<file path="config.mk">
export PLATFORM = ihp-sg13g2
export DESIGN_NAME = sad_scan_controller_flat
export DESIGN_NICKNAME = d
export VERILOG_FILES = /design/src/rtl/sad_scan_controller_pkg.sv /design/src/rtl/sad_scan_controller_if.sv /design/src/rtl/sad_scan_controller_pos_counter.sv /design/src/rtl/sad_scan_controller.sv /design/src/flat_wrapper.sv
export SDC_FILE = /design/constraint.sdc
export NUM_CORES = 1
export LEC_CHECK = 0
export BUFFER_PORTS_ARGS = -buffer_cell sg13g2_buf_2
export CAP_MARGIN = 20
export CORE_MARGIN = 22
export CORE_UTILIZATION = 58
export CTS_BUF_LIST = sg13g2_buf_8
export CTS_CLUSTER_SIZE = 8
export DETAILED_ROUTE_END_ITERATION = 16
export PLACE_DENSITY = 0.84
export SLEW_MARGIN = 20
export SYNTH_ARGS = -nofsm -noshare
export SYNTH_HDL_FRONTEND = slang
export SYNTH_SLANG_ARGS = --single-unit
</file>
<file path="constraint.sdc">
create_clock -name Clk -period 1.8 [get_ports Clk]
set_input_delay 0.18 -clock Clk [delete_from_list [all_inputs] [get_ports Clk]]
set_output_delay 0.18 -clock Clk [all_outputs]
set_load 0.05 [all_outputs]
</file>
<file path="src/rtl/sad_scan_controller_pkg.sv">
// Shared types and constants for the SAD scan controller.
// The optional early-exit feature is enabled by defining SAD_EARLY_EXIT_EN.
package sad_scan_controller_pkg;

  localparam int POS_W_DEF = 6;
  localparam int SAD_W_DEF = 32;

  // Wide enough for any SAD_W up to 64; users truncate to their width.
  localparam logic [63:0] SAD_ONES = '1;

  typedef enum logic [2:0] {
    ST_IDLE,
    ST_REQ,
    ST_WAIT,
    ST_CMP,
    ST_DONE
  } scan_state_t;

endpackage

</file>
<file path="src/rtl/sad_scan_controller_if.sv">
// Bundle of scan control, window handshake and result signals.
// The master side is the scan controller; the slave side is the SAD datapath/host.
interface sad_scan_controller_if
  import sad_scan_controller_pkg::*;
#(
  parameter int POS_W = POS_W_DEF,
  parameter int SAD_W = SAD_W_DEF
) ();

  logic             Start;
  logic [POS_W-1:0] SearchRows;
  logic [POS_W-1:0] SearchCols;
  logic             WinReq;
  logic [POS_W-1:0] WinRow;
  logic [POS_W-1:0] WinCol;
  logic             WinAck;
  logic             SadValid;
  logic [SAD_W-1:0] SadValue;
  logic             Busy;
  logic             Done;
  logic [SAD_W-1:0] MinSad;
  logic [POS_W-1:0] MinRow;
  logic [POS_W-1:0] MinCol;
  logic             minRegWrite;

  modport master (
    input  Start, SearchRows, SearchCols, WinAck, SadValid, SadValue,
    output WinReq, WinRow, WinCol, Busy, Done, MinSad, MinRow, MinCol, minRegWrite
  );

  modport slave (
    output Start, SearchRows, SearchCols, WinAck, SadValid, SadValue,
    input  WinReq, WinRow, WinCol, Busy, Done, MinSad, MinRow, MinCol, minRegWrite
  );

endinterface

</file>
<file path="src/rtl/sad_scan_controller_pos_counter.sv">
// Row-major candidate position counter (module sad_pos_counter).
// Column wraps at cols-1 into the next row; last flags the final position.
module sad_pos_counter #(
  parameter int POS_W = 6
) (
  input  logic             Clk,
  input  logic             Reset,
  input  logic             clear,
  input  logic             advance,
  input  logic [POS_W-1:0] rows,
  input  logic [POS_W-1:0] cols,
  output logic [POS_W-1:0] row,
  output logic [POS_W-1:0] col,
  output logic             last
);

  logic col_end;

  assign col_end = (col == cols - POS_W'(1));
  assign last    = col_end && (row == rows - POS_W'(1));

  always_ff @(posedge Clk) begin
    if (Reset || clear) begin
      row <= '0;
      col <= '0;
    end else if (advance) begin
      if (col_end) begin
        col <= '0;
        row <= row + POS_W'(1);
      end else begin
        col <= col + POS_W'(1);
      end
    end
  end

endmodule

</file>
<file path="src/rtl/sad_scan_controller.sv">
// Scans a SearchRows x SearchCols area, requesting one SAD per position and tracking the minimum.
// Define SAD_EARLY_EXIT_EN to end the scan as soon as a SAD of zero is seen.
//
// state   | meaning
// IDLE    | waiting for Start
// REQ     | WinReq held at current position until WinAck
// WAIT    | waiting for SadValid, SAD captured on arrival
// CMP     | compare with MinSad, advance position or finish
// DONE    | one-cycle Done pulse
module sad_scan_controller
  import sad_scan_controller_pkg::*;
#(
  parameter int POS_W = POS_W_DEF,
  parameter int SAD_W = SAD_W_DEF
) (
  input  logic                  Clk,
  input  logic                  Reset,
  sad_scan_controller_if.master bus
);

  localparam logic [SAD_W-1:0] SAD_MAX = SAD_W'(SAD_ONES);

  scan_state_t      state;
  logic [POS_W-1:0] rows_q;
  logic [POS_W-1:0] cols_q;
  logic [POS_W-1:0] row;
  logic [POS_W-1:0] col;
  logic [SAD_W-1:0] sad_q;
  logic             last;
  logic             start_ok;
  logic             cmp_better;
  logic             cmp_finish;
  logic             pos_advance;

  assign start_ok   = (state == ST_IDLE) && bus.Start;
  assign cmp_better = (sad_q < bus.MinSad);

`ifdef SAD_EARLY_EXIT_EN
  // A zero SAD cannot be beaten, so the rest of the area need not be scanned.
  assign cmp_finish = last || (sad_q == '0);
`else
  assign cmp_finish = last;
`endif

  assign pos_advance = (state == ST_CMP) && !cmp_finish;

  sad_pos_counter #(.POS_W(POS_W)) u_pos (
    .Clk     (Clk),
    .Reset   (Reset),
    .clear   (start_ok),
    .advance (pos_advance),
    .rows    (rows_q),
    .cols    (cols_q),
    .row     (row),
    .col     (col),
    .last    (last)
  );

  assign bus.WinRow = row;
  assign bus.WinCol = col;

  always_ff @(posedge Clk) begin
    if (Reset) begin
      state           <= ST_IDLE;
      rows_q          <= '0;
      cols_q          <= '0;
      sad_q           <= '0;
      bus.WinReq      <= 1'b0;
      bus.Busy        <= 1'b0;
      bus.Done        <= 1'b0;
      bus.minRegWrite <= 1'b0;
      bus.MinSad      <= SAD_MAX;
      bus.MinRow      <= '0;
      bus.MinCol      <= '0;
    end else begin
      bus.Done        <= 1'b0;
      bus.minRegWrite <= 1'b0;
      case (state)
        ST_IDLE: begin
          if (bus.Start) begin
            rows_q     <= bus.SearchRows;
            cols_q     <= bus.SearchCols;
            bus.MinSad <= SAD_MAX;
            bus.MinRow <= '0;
            bus.MinCol <= '0;
            bus.Busy   <= 1'b1;
            if (bus.SearchRows == '0 || bus.SearchCols == '0) begin
              state    <= ST_DONE;
              bus.Done <= 1'b1;
            end else begin
              state      <= ST_REQ;
              bus.WinReq <= 1'b1;
            end
          end
        end
        ST_REQ: begin
          if (bus.WinAck) begin
            bus.WinReq <= 1'b0;
            state      <= ST_WAIT;
          end
        end
        ST_WAIT: begin
          if (bus.SadValid) begin
            sad_q <= bus.SadValue;
            state <= ST_CMP;
          end
        end
        ST_CMP: begin
          // Strict compare: on a tie the earlier position is kept.
          if (cmp_better) begin
            bus.MinSad      <= sad_q;
            bus.MinRow      <= row;
            bus.MinCol      <= col;
            bus.minRegWrite <= 1'b1;
          end
          if (cmp_finish) begin
            state    <= ST_DONE;
            bus.Done <= 1'b1;
          end else begin
            state      <= ST_REQ;
            bus.WinReq <= 1'b1;
          end
        end
        ST_DONE: begin
          bus.Busy <= 1'b0;
          state    <= ST_IDLE;
        end
        default: state <= ST_IDLE;
      endcase
    end
  end

endmodule

</file>
<file path="src/flat_wrapper.sv">
// flat-port wrapper written by rule: the top's interface ports become plain ports
module sad_scan_controller_flat import sad_scan_controller_pkg::*;
#(
  parameter int POS_W = POS_W_DEF,
  parameter int SAD_W = SAD_W_DEF
)
  (Clk, Reset, bus_Start, bus_SearchRows, bus_SearchCols, bus_WinAck, bus_SadValid, bus_SadValue, bus_WinReq, bus_WinRow, bus_WinCol, bus_Busy, bus_Done, bus_MinSad, bus_MinRow, bus_MinCol, bus_minRegWrite);
  sad_scan_controller_if #(.POS_W(POS_W), .SAD_W(SAD_W)) bus_i ();
  input  logic Clk;
  input  logic Reset;
  input wire logic [$bits(bus_i.Start)-1:0] bus_Start;
  input wire logic [$bits(bus_i.SearchRows)-1:0] bus_SearchRows;
  input wire logic [$bits(bus_i.SearchCols)-1:0] bus_SearchCols;
  input wire logic [$bits(bus_i.WinAck)-1:0] bus_WinAck;
  input wire logic [$bits(bus_i.SadValid)-1:0] bus_SadValid;
  input wire logic [$bits(bus_i.SadValue)-1:0] bus_SadValue;
  output wire logic [$bits(bus_i.WinReq)-1:0] bus_WinReq;
  output wire logic [$bits(bus_i.WinRow)-1:0] bus_WinRow;
  output wire logic [$bits(bus_i.WinCol)-1:0] bus_WinCol;
  output wire logic [$bits(bus_i.Busy)-1:0] bus_Busy;
  output wire logic [$bits(bus_i.Done)-1:0] bus_Done;
  output wire logic [$bits(bus_i.MinSad)-1:0] bus_MinSad;
  output wire logic [$bits(bus_i.MinRow)-1:0] bus_MinRow;
  output wire logic [$bits(bus_i.MinCol)-1:0] bus_MinCol;
  output wire logic [$bits(bus_i.minRegWrite)-1:0] bus_minRegWrite;
  assign bus_i.Start = bus_Start;
  assign bus_i.SearchRows = bus_SearchRows;
  assign bus_i.SearchCols = bus_SearchCols;
  assign bus_i.WinAck = bus_WinAck;
  assign bus_i.SadValid = bus_SadValid;
  assign bus_i.SadValue = bus_SadValue;
  assign bus_WinReq = bus_i.WinReq;
  assign bus_WinRow = bus_i.WinRow;
  assign bus_WinCol = bus_i.WinCol;
  assign bus_Busy = bus_i.Busy;
  assign bus_Done = bus_i.Done;
  assign bus_MinSad = bus_i.MinSad;
  assign bus_MinRow = bus_i.MinRow;
  assign bus_MinCol = bus_i.MinCol;
  assign bus_minRegWrite = bus_i.minRegWrite;
  sad_scan_controller #(.POS_W(POS_W), .SAD_W(SAD_W)) u_core (.Clk(Clk), .Reset(Reset), .bus(bus_i));
endmodule
</file>
==> flow_summary.yaml <==
timing:
  endpoints_failing_hold: 0
  setup_viol: 0
  fin_setup_tns_ns: 0
  timing.fmax_mhz: 598
  worst_slew_margin_rel_pct: 89.4
  layout_setup_ws_ns: 0.128
  worst-slew-pin-transition_ns: 0.266
  period_share_pct: 92.9
  rsz_0062_raised_after_global_routing: "false"
  finalCriticalPeriod_ns: 1.67
  fanout_violations: 1
  skew_ns: 0.00489
  final-max-slew-violation-count: 0
worst_setup_path:
  setup_crit_end_kind: "register"
  criticalPathCategory: "reg -> reg"
  timing.critical_path.required_ns: 1.91
  critical_path.slowest_cell: "dfrbpq_1"
  setup.worst_path.start_class: "register"
  cp_data_arrival_time_ns: 1.78
  critical_path_fanouts_max: 7
  timing.critical_path.cells: "nand2b_1 -> nand3b_1 -> nand3_1 -> a21o_1 -> a221oi_1 -> nand3_1 -> nor2_1 -> buf_2 -> buf_2 -> mux2_1"
  stage_delay_of_the_slowest_cell_on_the_critical_path_ns: 0.20
logic_synthesis:
  post_synth_num_cell_types: 34
  yosys_register_bits: 107
  synth_sequential_area_ratio_pct: 48.0
  syn_area_um2: 10900
  synth_instances: 680
  syn-mean-instance-area_um2: 16.1
  ys.warnings.count: 1
detailed_routing:
  drcViolationCount: 0
  detail_route.wl_per_cell_um: 23.3
  vias_after_detailed_routing: 5175
  drt_iter0_markers: 253
  metal4RoutedLength_um: 776
  wirelength_metal2_um: 12200
  vias_per_cell: 5.62
  dr_wl_metal3_um: 8500
  firstDrtPassIters: 4
  drt-total-wl_um: 21500
  antenna_violating_nets_post_route: 0
floorplanning:
  taps: 0
  floorplan.die.width_um: 181
  die_h_um: 181
  placeableCoreArea_um2: 18600
  row_count: 36
  num_io_pins: 109
  initial_utilization_pct: 58.6
  die_area_um2: 32800
layout:
  stdcell_count: 921
  antenna_cells_inserted: 0
  layout_commonest_cell: "buf_2"
  num-nets-final: 967
  num-fill-cells: 931
  final_layout_size_suffix_gt1_share_pct: 15.5
  areaGrowthSynthToFinish_pct: 19.6
  layout.cells.most_common_list: "buf_2, dfrbpq_1, tiehi"
  area_of_all_placed_cells_without_fillers_um2: 13100
placed_design:
  numPortBuffers: 108
  place.detailed.instances: 897
  detailed_place_hpwl_um: 17400
  dpl_worst_slack_ns: 0.0644
  finalWeightedCongestion: 0.548
  placement.cell_area_um2: 12600
cts:
  cts_buffers: 17
  tritoncts: "built"
  clock_sink_count: 107
  clock_latency_on_the_worst_skew_pair_ns: 0.23
  clock_tree.htree_level_count: 4
  clkSlewWorstSetupHoldPaths_ns: 0.03
  cts-root-to-sink-buffers: 2
  cts_root_buf: "buf_8"
power_and_ir_drop:
  total_power_consumption_mw: 4.84
  worst_ir_drop_on_vdd_mv: 8.72
  power.leakage_nw: 408
  power-per-cell-area_nw_per_um2: 371
run:
  drv.max_cap_violation_count: 0
global_route:
  grt_antenna_before_repair: 0
  first_pass_grt_wire_length_um: 33800
  track_usage_pct: 8.89
  maximum_number_of_pins_on_one_net_before_global_route_repair: 17
  globalRoute.totalOverflow: 0
  number_of_global_route_vias_before_repair: 5185
outcome:
  result_of_the_run: "complete, but fails checks"
  violations_in_the_final_reports: "max-fanout violations"
min_path:
  hold_class: "in -> reg"
[flip-flops by register name (all words and copies together) (netlist names)]
name	flops
u_core.bus.MinSad	32
u_core.bus.Busy	1
u_core.bus.WinReq	1
u_core.u_pos.row	6
u_core.rows_q	6
u_core.cols_q	6
u_core.bus.minRegWrite	1
u_core.sad_q	32
u_core.state	3
u_core.bus.MinCol	6
u_core.bus.MinRow	6
u_core.bus.Done	1
u_core.u_pos.col	6
[worst paths after layout]
kind                    start                    to  slack, ns  cells after the start
min          bus_SadValue[23]      u_core.sad_q[23]       0.12                      3
max reg2reg  u_core.sad_q[29]  u_core.bus.MinSad[2]       0.13                     10
max          u_core.sad_q[29]  u_core.bus.MinSad[2]       0.13                     10
min reg2reg   u_core.sad_q[3]       u_core.sad_q[3]       0.30                      2
[worst max-delay path: cells and delay by family, from the launching register on]
family	cells	cell delay (ns)
muxes	1	0.19
buffers and inverters	2	0.29
DFF	1	0.20
and+or+nand+nor	5	0.52
AOI/OAI and AO/OA	2	0.35
[synth_stat cells (all sizes together)]
cell type  instances  area (µm²)
a22oi              5        54.2
and2              19         172
nand3b             4        50.8
nand2b            71         644
nor2              25         185
or2                3        29.0
o21ai             32         290
a221oi            11         160
xor2              16         232
mux2              38         689
nand4              4        43.5
nor4              10         109
nand3              8        72.6
and3               7        88.9
tiehi              1        7.26
dfrbpq           107        5240
and4               9         131
nor2b             29         263
or4                2        29.0
a21oi             67         608
or3                2        25.4
nor3              12         116
buf               47         486
a21o               5        63.5
xnor2             15         218
nand2            106         769
inv               25         138
[power breakdown]
group / internal, mW / switching (mW) / total, mW
logic: 0.143 / 0.220 / 0.363
registers: 3.18 / 0.0355 / 3.22
clock network: 0.697 / 0.558 / 1.26
[final cells by class]
type / instances / area, µm² / area share, %
tie cells: 107 / 777 / 5.95
repair buffers: 160 / 1420 / 10.9
inverters: 25 / 138 / 1.06
flip-flops and latches: 107 / 5240 / 40.1
clock inverters: 5 / 27.2 / 0.208
clock buffers: 17 / 401 / 3.07
multi-input cells: 500 / 5050 / 38.7
[routing by layer]
metal	track usage (%)	part of all wire, %	vias up
Metal5	0	0.033	-
Metal4	0.191	3.6	2
Metal3	12.6	40	148
Metal2	24.2	57	2293
Metal1	-	-	2732
[per-stage QoR]
stage,utilization [%],hold WS [ns]
3_3_place_gp,67.6,0.294
2_1_floorplan,-,0.278
3_5_place_dp,67.6,0.292
4_1_cts,69.9,0.103
6_report,70.1,0.118
5_1_grt,70.1,0.103
[what timing repair did]
item                                    in CTS  in global routing
endpoints found under the hold margin        0                  0
setup buffers                                0                  2
resized for setup                            0                  5
endpoints found under the setup margin       0                 38
hold buffers                                 0                  0
[kinds of logic (layout without fill, tap and decap cells)]
kind of cell | after synthesis | in the layout | share of synthesized area (%)
AND/OR/NAND/NOR | 311 | 311 | 25.0
AO/OA/AOI/OAI | 120 | 120 | 10.8
buffers and inverters | 72 | 207 | 5.72
flip-flops | 107 | 107 | 48.0
XOR/XNOR | 31 | 31 | 4.12
multiplexers | 38 | 38 | 6.32
other | 1 | 107 | 0.0665
Power figures use the tool's default switching activity.
